File: config.mk
export PLATFORM = ihp-sg13g2
export DESIGN_NAME = video_timing_gen
export DESIGN_NICKNAME = d
export VERILOG_FILES = /design/src/rtl/video_timing_pkg.sv /design/src/rtl/vtg_delay_line.sv /design/src/rtl/video_timing_gen.sv
export SDC_FILE = /design/constraint.sdc
export NUM_CORES = 1
export LEC_CHECK = 0
export BUFFER_PORTS_ARGS = -buffer_cell sg13g2_buf_2
export CORE_MARGIN = 20
export CORE_UTILIZATION = 59
export CTS_BUF_LIST = sg13g2_buf_8
export DETAILED_ROUTE_END_ITERATION = 6
export PLACE_DENSITY = 0.92
export REMOVE_ABC_BUFFERS = 1
export SYNTH_ARGS = -nofsm -noshare
export SYNTH_HDL_FRONTEND = slang
export SYNTH_SLANG_ARGS = --single-unit
File: constraint.sdc
create_clock -name CK -period 1.75 [get_ports CK]
set_input_delay 0.35 -clock CK [delete_from_list [all_inputs] [get_ports CK]]
set_output_delay 0.35 -clock CK [all_outputs]
set_load 0.05 [all_outputs]
File: src/rtl/video_timing_pkg.sv
// video_timing_pkg: standard raster timings, counter width and colour-bar palette
package video_timing_pkg;

    localparam int CNT_W = 12;

    localparam int VGA_H_ACTIVE = 640;
    localparam int VGA_H_FP     = 16;
    localparam int VGA_H_SYNC   = 96;
    localparam int VGA_H_BP     = 48;
    localparam int VGA_V_ACTIVE = 480;
    localparam int VGA_V_FP     = 10;
    localparam int VGA_V_SYNC   = 2;
    localparam int VGA_V_BP     = 33;
    localparam logic VGA_HS_POL = 1'b0;
    localparam logic VGA_VS_POL = 1'b0;

    localparam int HD720_H_ACTIVE = 1280;
    localparam int HD720_H_FP     = 110;
    localparam int HD720_H_SYNC   = 40;
    localparam int HD720_H_BP     = 220;
    localparam int HD720_V_ACTIVE = 720;
    localparam int HD720_V_FP     = 5;
    localparam int HD720_V_SYNC   = 5;
    localparam int HD720_V_BP     = 20;
    localparam logic HD720_HS_POL = 1'b1;
    localparam logic HD720_VS_POL = 1'b1;

    // index 0 is the leftmost bar: white, yellow, cyan, green, magenta, red, blue, black
    localparam logic [7:0][23:0] BAR_RGB = {
        24'h000000, 24'h0000FF, 24'hFF0000, 24'hFF00FF,
        24'h00FF00, 24'h00FFFF, 24'hFFFF00, 24'hFFFFFF
    };

endpackage

File: src/rtl/vtg_delay_line.sv
// vtg_delay_line: W-bit shift register of depth D with synchronous reset-to-value
module vtg_delay_line #(
    parameter int W = 3,
    parameter int D = 2,
    parameter logic [W-1:0] RST_VAL = '0
) (
    input  logic         CK,
    input  logic         RESET,
    input  logic [W-1:0] d,
    output logic [W-1:0] q
);

    generate
        if (D == 0) begin : g_pass
            logic unused_clk_rst;
            assign unused_clk_rst = CK ^ RESET;
            assign q = d;
        end else begin : g_sr
            logic [D-1:0][W-1:0] sr;
            always_ff @(posedge CK)
                if (RESET) sr <= {D{RST_VAL}};
                else begin
                    sr[0] <= d;
                    for (int i = 1; i < D; i++) sr[i] <= sr[i-1];
                end
            assign q = sr[D-1];
        end
    endgenerate

endmodule

File: src/rtl/video_timing_gen.sv
// video_timing_gen: raster counters, early pixel request and delayed DE/HSYNC/VSYNC (colour bars with VTG_COLORBAR_EN)
module video_timing_gen import video_timing_pkg::*; #(
    parameter int   H_ACTIVE = VGA_H_ACTIVE,
    parameter int   H_FP     = VGA_H_FP,
    parameter int   H_SYNC   = VGA_H_SYNC,
    parameter int   H_BP     = VGA_H_BP,
    parameter int   V_ACTIVE = VGA_V_ACTIVE,
    parameter int   V_FP     = VGA_V_FP,
    parameter int   V_SYNC   = VGA_V_SYNC,
    parameter int   V_BP     = VGA_V_BP,
    parameter logic HS_POL   = VGA_HS_POL,
    parameter logic VS_POL   = VGA_VS_POL,
    parameter int   PIPE_DLY = 2
) (
    input  logic        CK,
    input  logic        RESET,
    output logic        REQ,
    output logic [11:0] X,
    output logic [11:0] Y,
    output logic        FRAME_START,
    output logic        DE,
    output logic        HSYNC,
    output logic        VSYNC
`ifdef VTG_COLORBAR_EN
    ,
    output logic [7:0]  R,
    output logic [7:0]  G,
    output logic [7:0]  B
`endif
);

    localparam logic [CNT_W-1:0] H_ACT  = CNT_W'(H_ACTIVE);
    localparam logic [CNT_W-1:0] V_ACT  = CNT_W'(V_ACTIVE);
    localparam logic [CNT_W-1:0] H_LAST = CNT_W'(H_ACTIVE + H_FP + H_SYNC + H_BP - 1);
    localparam logic [CNT_W-1:0] V_LAST = CNT_W'(V_ACTIVE + V_FP + V_SYNC + V_BP - 1);
    localparam logic [CNT_W-1:0] HS_BEG = CNT_W'(H_ACTIVE + H_FP);
    localparam logic [CNT_W-1:0] HS_END = CNT_W'(H_ACTIVE + H_FP + H_SYNC);
    localparam logic [CNT_W-1:0] VS_BEG = CNT_W'(V_ACTIVE + V_FP);
    localparam logic [CNT_W-1:0] VS_END = CNT_W'(V_ACTIVE + V_FP + V_SYNC);

    logic [CNT_W-1:0] h_cnt, v_cnt;
    logic             hs_i, vs_i;
    logic             h_last, v_last, active;

    assign h_last = h_cnt == H_LAST;
    assign v_last = v_cnt == V_LAST;
    assign active = (h_cnt < H_ACT) && (v_cnt < V_ACT);

    // hs_i/vs_i carry the output polarity so the delay line resets to idle levels
    always_ff @(posedge CK)
        if (RESET) begin
            h_cnt       <= '0;
            v_cnt       <= '0;
            REQ         <= 1'b0;
            X           <= '0;
            Y           <= '0;
            FRAME_START <= 1'b0;
            hs_i        <= ~HS_POL;
            vs_i        <= ~VS_POL;
        end else begin
            h_cnt       <= h_last ? '0 : h_cnt + 1'b1;
            if (h_last) v_cnt <= v_last ? '0 : v_cnt + 1'b1;
            REQ         <= active;
            if (active) begin
                X <= h_cnt;
                Y <= v_cnt;
            end
            FRAME_START <= (h_cnt == '0) && (v_cnt == '0);
            hs_i        <= (h_cnt >= HS_BEG && h_cnt < HS_END) ? HS_POL : ~HS_POL;
            vs_i        <= (v_cnt >= VS_BEG && v_cnt < VS_END) ? VS_POL : ~VS_POL;
        end

`ifdef VTG_COLORBAR_EN
    localparam int BAR_W = H_ACTIVE / 8;
    localparam int DW    = 27;
    localparam logic [DW-1:0] DLY_RST = {1'b0, ~HS_POL, ~VS_POL, 24'h0};

    logic [CNT_W-1:0] sub_cnt;
    logic [2:0]       bar;
    logic [23:0]      rgb_i;

    // bar/sub_cnt track h_cnt; bar may wrap in blanking, where rgb_i is forced to 0
    always_ff @(posedge CK)
        if (RESET) begin
            sub_cnt <= '0;
            bar     <= '0;
            rgb_i   <= '0;
        end else begin
            rgb_i <= active ? BAR_RGB[bar] : 24'h0;
            if (h_last) begin
                sub_cnt <= '0;
                bar     <= '0;
            end else if (sub_cnt == CNT_W'(BAR_W - 1)) begin
                sub_cnt <= '0;
                bar     <= bar + 1'b1;
            end else sub_cnt <= sub_cnt + 1'b1;
        end

    logic [DW-1:0] dly_d, dly_q;
    assign dly_d = {REQ, hs_i, vs_i, rgb_i};
    assign {DE, HSYNC, VSYNC, R, G, B} = dly_q;
`else
    localparam int DW = 3;
    localparam logic [DW-1:0] DLY_RST = {1'b0, ~HS_POL, ~VS_POL};

    logic [DW-1:0] dly_d, dly_q;
    assign dly_d = {REQ, hs_i, vs_i};
    assign {DE, HSYNC, VSYNC} = dly_q;
`endif

    vtg_delay_line #(
        .W      (DW),
        .D      (PIPE_DLY),
        .RST_VAL(DLY_RST)
    ) u_dly (
        .CK   (CK),
        .RESET(RESET),
        .d    (dly_d),
        .q    (dly_q)
    );

endmodule

==> flow_metrics.tcl, run 1 <==
set metrics [dict create \
    worst_ep_required_time_ns 1.85 \
    critPathCaptureType "register" \
    cellPowerDensity_nw_per_um2 494 \
    syn-mean-instance-area_sq_um 17.9 \
    rsz0062_at_grt "false" \
    status "complete, but fails checks" \
    drive_gt1_share_pct 13.0 \
    drtAntennaViolNets 0 \
    ir_drop_uv 3970 \
    grt.overflow.total 0 \
    synth_area_sq_um 4900 \
    yosys_warnings 1 \
    slew_violations 0 \
    comb_power_share_pct 2.3 \
    metal2Wirelength_mm 4.96 \
    synthToLayoutAreaGrowth_pct 22.4 \
    clk_latency_ns 0.22 \
    cts_root_buf "buf_8" \
    grt_max_degree 17 \
    track_usage_pct 7.12 \
    antennaDiodeCount 0 \
    post_drt_wl_per_cell_microns 22.3 \
    crit_type "reg2reg" \
    drv_fanout 1 \
    ys_seq_elements 58 \
    drtIter0Drc 133 \
    die_x_microns 131 \
    dr.pass1.iters 4 \
    wl_metal3_mm 3.28 \
    fin_cells 385 \
    fin_crit_sh_pct 86.6 \
    worst_path_max_delay_cell "nand4_1" \
    gp_congestion 0.487 \
    htreeDepth 4 \
    tightestPinTransition_ns 0.391 \
    failed_checks "fanout limit" \
    cts_buffer_depth 2 \
    core_area_sq_um 7890 \
    ys_types 28 \
    critPathLaunchType "register" \
    drv_cap 0 \
    n_tap_cell 0 \
    cts_tree "built" \
    cts_made_buffers 17 \
    seq_area_frac_synth_pct 58.0 \
    p_int_w 0.00252 \
    critPathArrivalTime_ns 1.62 \
    grt_pass1_vias 2127 \
    drc 0 \
    power.leakage_nw 156 \
    hold_buffers 0 \
    skew_ns 0.00398 \
    dp.cells 362 \
    grt_antenna_before_repair 0 \
    die_h_microns 131 \
    cts_sinks 58 \
    cp_max_fo 7 \
    grt_pass1_wl_mm 13.6 \
    die-area_sq_um 17200 \
    rows 23 \
    post_cts_resized 0 \
    hpwl_mm 6.14 \
    max_freq_ghz 0.660 \
    power_switching_w 0.000436 \
    syn_inst 274 \
    finalHoldViolCount 0 \
    start_util_pct 62.1 \
    slew_headroom_pct 84.4 \
    wl_metal4_microns 319 \
    vias 2229 \
    clkTransAtPathRegs_ns 0.03 \
    fin_setup_tns_ns 0 \
    pwr-share-seq_pct 60.8 \
    port_buffers 30 \
    switching_share_pct 14.7 \
    cpPeakStageDelay_ns 0.35 \
    power_w 0.00296 \
    clkPwrFrac_pct 36.9 \
    hold_ws_ns 0.267 \
    worstHoldPathType "reg2reg" \
    viasPerCell 5.79 \
    setup_viol 0 \
    drt_wl_total_mm 8.60 \
    final_cell_mix "dfrbpq_1, tiehi, nand2_1, nor2_1, buf_2" \
    io_pins 31 \
    cts_setup_buffers 0 \
    fin_crit_ns 1.51 \
    path_cells "and4_1, nand4_1, nor4_1, mux2_1" \
    nets 383 \
]
[sequential cells by signal, indices dropped and copies added, names as in the netlist]
| name | count |
|---|---|
| X | 12 |
| Y | 12 |
| h_cnt | 12 |
| v_cnt | 12 |
| u_dly.g_sr.sr | 3 |
| u_dly.q | 3 |
| FRAME_START | 1 |
| REQ | 1 |
| hs_i | 1 |
| vs_i | 1 |
[power groups by stage]
stage	clock network (W)	logic, W	registers (W)
after global placement	0	0.0000629	0.00181
after detailed placement	0	0.0000635	0.00181
after global routing	0.00115	0.0000752	0.00180
after floorplan	0	0.0000260	0.00183
after CTS	0.00110	0.0000640	0.00180
final	0.00109	0.0000671	0.00180
[per-stage QoR]
stage,utilization (%),setup WS (ns),area [sq um]
3_3_place_gp,70.5,0.376,5560
6_report,76.0,0.235,5990
5_1_grt,76.0,0.155,5990
3_5_place_dp,70.5,0.287,5560
2_1_floorplan,-,0.277,5160
4_1_cts,76.0,0.273,5990
[worst paths after layout]
path,startpoint,end,slack (ns),depth (start not counted)
worst max register to register,h_cnt[2],v_cnt[10],0.24,4
worst max-delay path,h_cnt[2],v_cnt[10],0.24,4
worst min register to register,u_dly.g_sr.sr[2],u_dly.q[2],0.27,1
worst min-delay path,u_dly.g_sr.sr[2],u_dly.q[2],0.27,1
[kinds of logic after synthesis]
logic type	synth area share [%]
AOI/OAI and AO/OA	5.78
other	0.148
and+or+nand+nor	25.9
xor gates and xnor gates	3.26
DFF	58.0
muxes	2.97
buffers and inverters	3.89
[synth_stat cells, drive strengths merged]
cell type	instances	share of area, %
nor2	30	4.4
inv	7	0.78
and4	5	1.5
a21oi	20	3.7
mux2	8	3.0
nand3	7	1.3
xor2	5	1.5
nand2	44	6.5
or2	6	1.1
nand4	12	2.7
tiehi	1	0.15
o21ai	5	0.93
nor3	10	2.0
and2	5	0.93
xnor2	6	1.8
buf	17	3.1
or3	1	0.26
nand3b	1	0.26
a21o	1	0.26
a221oi	3	0.89
nor4	11	2.9
dfrbpq	58	58
nor2b	11	2.0
[layer usage]
metal	track usage, %	part of all wire [%]	up-vias
Metal4	0	3.7	5
Metal3	9.72	38	72
Metal1	-	-	1147
Metal5	0	0.44	-
Metal2	20.1	58	1005
[layout make-up]
class	count	area [sq um]
Clock inverter	6	32.7
Sequential cell	58	2840
Clock buffer	17	401
Tie cell	58	421
Timing Repair Buffer	48	403
Multi-Input combinational cell	191	1860
Inverter	7	38.1
Fill cell	311	1890
[worst max-delay path, delay by kind of cell, from the launching register on]
kind / cells / cell delay (ns)
and+or+nand+nor: 3 / 0.94
muxes: 1 / 0.21
DFF: 1 / 0.24
(Power assumes the default switching activity.)
==> run 2, diff against run 1 <==
--- a/config.mk
+++ b/config.mk
@@ -11,6 +11,7 @@
 export CTS_BUF_LIST = sg13g2_buf_8
 export DETAILED_ROUTE_END_ITERATION = 6
 export PLACE_DENSITY = 0.92
+export RECOVER_POWER = 100
 export REMOVE_ABC_BUFFERS = 1
 export SYNTH_ARGS = -nofsm -noshare
 export SYNTH_HDL_FRONTEND = slang
==> flow_metrics.tcl, run 2 (synthesis gave the netlist of run 1 again) <==
set metrics [dict create \
    drc 0 \
    grt_max_degree 17 \
    fin_setup_tns_ns 0 \
    cts_made_buffers 17 \
    fin_crit_sh_pct 86.8 \
    clkTransAtPathRegs_ns 0.03 \
    dr.pass1.iters 4 \
    status "complete, but fails checks" \
    htreeDepth 4 \
    viasPerCell 5.86 \
    cts_sinks 58 \
    ir_drop_uv 4210 \
    rsz0062_at_grt "false" \
    final_cell_mix "dfrbpq_1, tiehi, buf_1, nand2_1, nor2_1" \
    cp_max_fo 8 \
    n_tap_cell 0 \
    failed_checks "fanout limit" \
    crit_family "simple AND/OR/NAND/NOR gates" \
    synthToLayoutAreaGrowth_pct 20.7 \
    tightestPinTransition_ns 0.397 \
    grt_pass1_vias 2127 \
    grt_pass1_wl_mm 13.6 \
    hpwl_mm 6.14 \
    post_cts_resized 0 \
    fin_crit_ns 1.52 \
    drtIter0Drc 176 \
    nFillCells 331 \
    worst_path_max_delay_cell "nand4_1" \
    die-area_sq_um 17200 \
    setup_viol 0 \
    nets 383 \
    critPathLaunchType "register" \
    max_freq_ghz 0.658 \
    cts_tree "built" \
    start_util_pct 62.1 \
    worst_ep_required_time_ns 1.85 \
    slew_violations 0 \
    antennaDiodeCount 0 \
    die_h_microns 131 \
    core_area_sq_um 7890 \
    slew_headroom_pct 84.2 \
    drive_gt1_share_pct 4.42 \
    cts_root_buf "buf_8" \
    post_drt_wl_per_cell_microns 22.1 \
    port_buffers 30 \
    cts_setup_buffers 0 \
    critPathCaptureType "register" \
    hold_buffers 0 \
    io_pins 31 \
    gp_congestion 0.487 \
    path_cells "and4_1, nand4_1, buf_1, nor4_1, mux2_1" \
    grt_antenna_before_repair 0 \
    worstHoldPathType "reg2reg" \
    critPathBufInv 1 \
    grt.overflow.total 0 \
    drv_fanout 1 \
    vias 2256 \
    drt_wl_total_mm 8.51 \
    crit_type "reg2reg" \
    critPathArrivalTime_ns 1.62 \
    dpl-instance-area_sq_um 5560 \
    clk_latency_ns 0.22 \
    die_x_microns 131 \
    track_usage_pct 7.12 \
    skew_ns 0.00399 \
    cpPeakStageDelay_ns 0.32 \
    finalHoldViolCount 0 \
    rows 23 \
    drtAntennaViolNets 0 \
    post-route-cell-area_sq_um 5910 \
    cellPowerDensity_nw_per_um2 500 \
    power.leakage_nw 156 \
    cts_buffer_depth 2 \
    drv_cap 0 \
]
## run 2: cell count changes in the layout (fill, tap and decap cells not counted)
cell / before / now
buf_2: 30 / 0
nor4_1: 9 / 11
nor3_1: 9 / 10
buf_1: 18 / 48
nor4_2: 2 / 0
nor3_2: 1 / 0
## run 2: power by group
part / internal, W / switching, W / total, W
sequential: 0.00179 / 0.00000828 / 0.00180
clock: 0.000714 / 0.000374 / 0.00109
combinational: 0.0000139 / 0.0000509 / 0.0000648
## run 2: final cells by class
class	instances	area, sq um	share of cell area, %
Timing Repair Buffer	48	348	5.89
Multi-Input combinational cell	191	1830	30.9
Tie cell	58	421	7.12
Clock buffer	17	401	6.79
Clock inverter	6	32.7	0.553
Inverter	7	38.1	0.645
Sequential cell	58	2840	48.1
## run 2: path summary, 6_finish.rpt
| kind | start | to | slack [ns] | cells after the start |
|---|---|---|---|---|
| setup / recovery | h_cnt[0] | v_cnt[7] | 0.23 | 5 |
| hold / removal | u_dly.g_sr.sr[2] | u_dly.q[2] | 0.27 | 1 |
| setup reg to reg | h_cnt[0] | v_cnt[7] | 0.23 | 5 |
| hold reg to reg | u_dly.g_sr.sr[2] | u_dly.q[2] | 0.27 | 1 |
## run 2: routing by layer
layer | wire length, microns | global-route usage [%] | share of wire [%] | up-vias
Metal1 | - | - | - | 1143
Metal2 | 4810 | 20.1 | 56 | 1016
Metal3 | 3230 | 9.72 | 38 | 90
Metal4 | 425 | 0 | 5.0 | 7
Metal5 | 51 | 0 | 0.60 | -
## run 2: stage by stage
stage                     power, W  utilization (%)  std cells  hold WS [ns]  worst slack [ns]
after floorplan            0.00185                -        314         0.243             0.277
after global placement     0.00188             70.5        362         0.251             0.376
after detailed placement   0.00188             70.5        362         0.259             0.287
after CTS                  0.00297             76.0        385         0.268             0.273
after global routing       0.00302             74.9        385         0.276            0.0952
final                      0.00295             74.9        385         0.267             0.230
==> run 3, diff against run 2 <==
--- a/config.mk
+++ b/config.mk
@@ -5,11 +5,11 @@
 export SDC_FILE = /design/constraint.sdc
 export NUM_CORES = 1
 export LEC_CHECK = 0
-export BUFFER_PORTS_ARGS = -buffer_cell sg13g2_buf_2
 export CORE_MARGIN = 20
-export CORE_UTILIZATION = 59
+export CORE_UTILIZATION = 63
 export CTS_BUF_LIST = sg13g2_buf_8
 export DETAILED_ROUTE_END_ITERATION = 6
+export DONT_BUFFER_PORTS = 1
 export PLACE_DENSITY = 0.92
 export RECOVER_POWER = 100
 export REMOVE_ABC_BUFFERS = 1
==> flow_metrics.tcl, run 3 (synthesis gave the netlist of run 1 again) <==
set metrics [dict create \
    worst_ep_required_time_ns 1.82 \
    worstHoldPathType "in2reg" \
    synthToLayoutAreaGrowth_pct 15.1 \
    grt_pass1_vias 2000 \
    slew_headroom_pct 85.4 \
    skew_ns 0.00262 \
    antennaDiodeCount 0 \
    fin_crit_sh_pct 81.7 \
    cp_max_fo 8 \
    fin_crit_ns 1.43 \
    rsz0062_at_grt "false" \
    critPathBufInv 2 \
    post_cts_resized 0 \
    die_h_microns 128 \
    track_usage_pct 6.93 \
    max_freq_ghz 0.699 \
    cts_root_buf "buf_8" \
    cts_setup_buffers 0 \
    die-area_sq_um 16400 \
    clk_latency_ns 0.22 \
    nets 345 \
    viasPerCell 5.86 \
    drc 0 \
    grt_pass1_wl_mm 12.3 \
    port_buffers 0 \
    drv_fanout 1 \
    setup_viol 0 \
    fin_cells 347 \
    final_cell_mix "dfrbpq_1, tiehi, nand2_1, nor2_1, a21oi_1" \
    finalHoldViolCount 0 \
    htreeDepth 4 \
    ir_drop_uv 3060 \
    n_tap_cell 0 \
    hold_buffers 0 \
    grt_antenna_before_repair 0 \
    slew_violations 0 \
    cts_buffer_depth 2 \
    clkTransAtPathRegs_ns 0.03 \
    grt_max_degree 55 \
    critPathArrivalTime_ns 1.50 \
    post_drt_wl_per_cell_microns 22.4 \
    fin_setup_tns_ns 0 \
    drive_gt1_share_pct 4.90 \
    core_area_sq_um 7300 \
    drv_cap 0 \
    drtAntennaViolNets 0 \
    worst_path_max_delay_cell "dfrbpq_1" \
    cpPeakStageDelay_ns 0.25 \
    path_common_cell "buf_1" \
    vias 2032 \
    critPathCaptureType "register" \
    failed_checks "fanout limit" \
    crit_family "simple AND/OR/NAND/NOR gates" \
    rows 22 \
    dr.pass1.iters 4 \
    hpwl_mm 5.65 \
    power.leakage_nw 144 \
    die_x_microns 128 \
    nFillCells 263 \
    cts_made_buffers 17 \
    tightestPinTransition_ns 0.366 \
    status "complete, but fails checks" \
    io_pins 31 \
    gp_congestion 0.453 \
    cts_sinks 58 \
    path_cells "nor3_1, nand4_1, buf_1, buf_1, or3_1, a221oi_1" \
    crit_type "reg2reg" \
    critPathLaunchType "register" \
    grt.overflow.total 0 \
    dp.cells 324 \
    drt_wl_total_mm 7.78 \
    start_util_pct 67.0 \
    cts_tree "built" \
    cellPowerDensity_nw_per_um2 521 \
    drtIter0Drc 138 \
]
-- run 3: cell types whose count changed in the layout (fill, tap and decap cells not counted) --
| cell | change |
|---|---|
| buf_1 | -38 |
-- run 3: final timing paths --
path | to | cells past startpoint | from | slack, ns
worst max-delay path | v_cnt[3] | 6 | h_cnt[5] | 0.32
worst min-delay path | Y[7] | 1 | RESET | 0.19
worst max register to register | v_cnt[3] | 6 | h_cnt[5] | 0.32
worst min register to register | u_dly.q[2] | 1 | u_dly.g_sr.sr[2] | 0.26
-- run 3: worst register-to-register path, stage delays in order, from the launching register on --
cell and delay [ns]:
dfrbpq_1 0.25, nor3_1 0.24, nand4_1 0.16, buf_1 0.17, buf_1 0.16, or3_1 0.17
a221oi_1 0.15
-- run 3: final cells by class --
cell class                      count  area, sq um  area share (%)
Clock buffer                       17          401            7.12
Sequential cell                    58         2840            50.4
Multi-Input combinational cell    191         1830            32.4
Tie cell                           58          421            7.47
Timing Repair Buffer               10         72.6            1.29
Inverter                            7         38.1           0.676
Clock inverter                      6         32.7           0.580
-- run 3: report_power, final --
part           internal, W  total [W]  switching (W)
logic           0.00000861  0.0000331      0.0000244
registers          0.00179    0.00181      0.0000216
clock network     0.000714    0.00109       0.000374
-- run 3: per-stage QoR --
stage	worst slack [ns]	power, W	hold WS (ns)	instance area [sq um]	util, %
after floorplan	0.277	0.00185	0.243	5160	-
after global placement	0.426	0.00186	0.250	5230	71.6
after detailed placement	0.393	0.00186	0.253	5230	71.6
after CTS	0.390	0.00295	0.198	5660	77.5
after global routing	0.244	0.00301	0.196	5630	77.1
final	0.319	0.00293	0.188	5630	77.1
-- run 3: layer usage --
layer | wire, microns | GRT usage, %
Metal2 | 4200 | 18.3
Metal3 | 3210 | 10.1
Metal4 | 377 | 0.349
Metal5 | 0 | 0
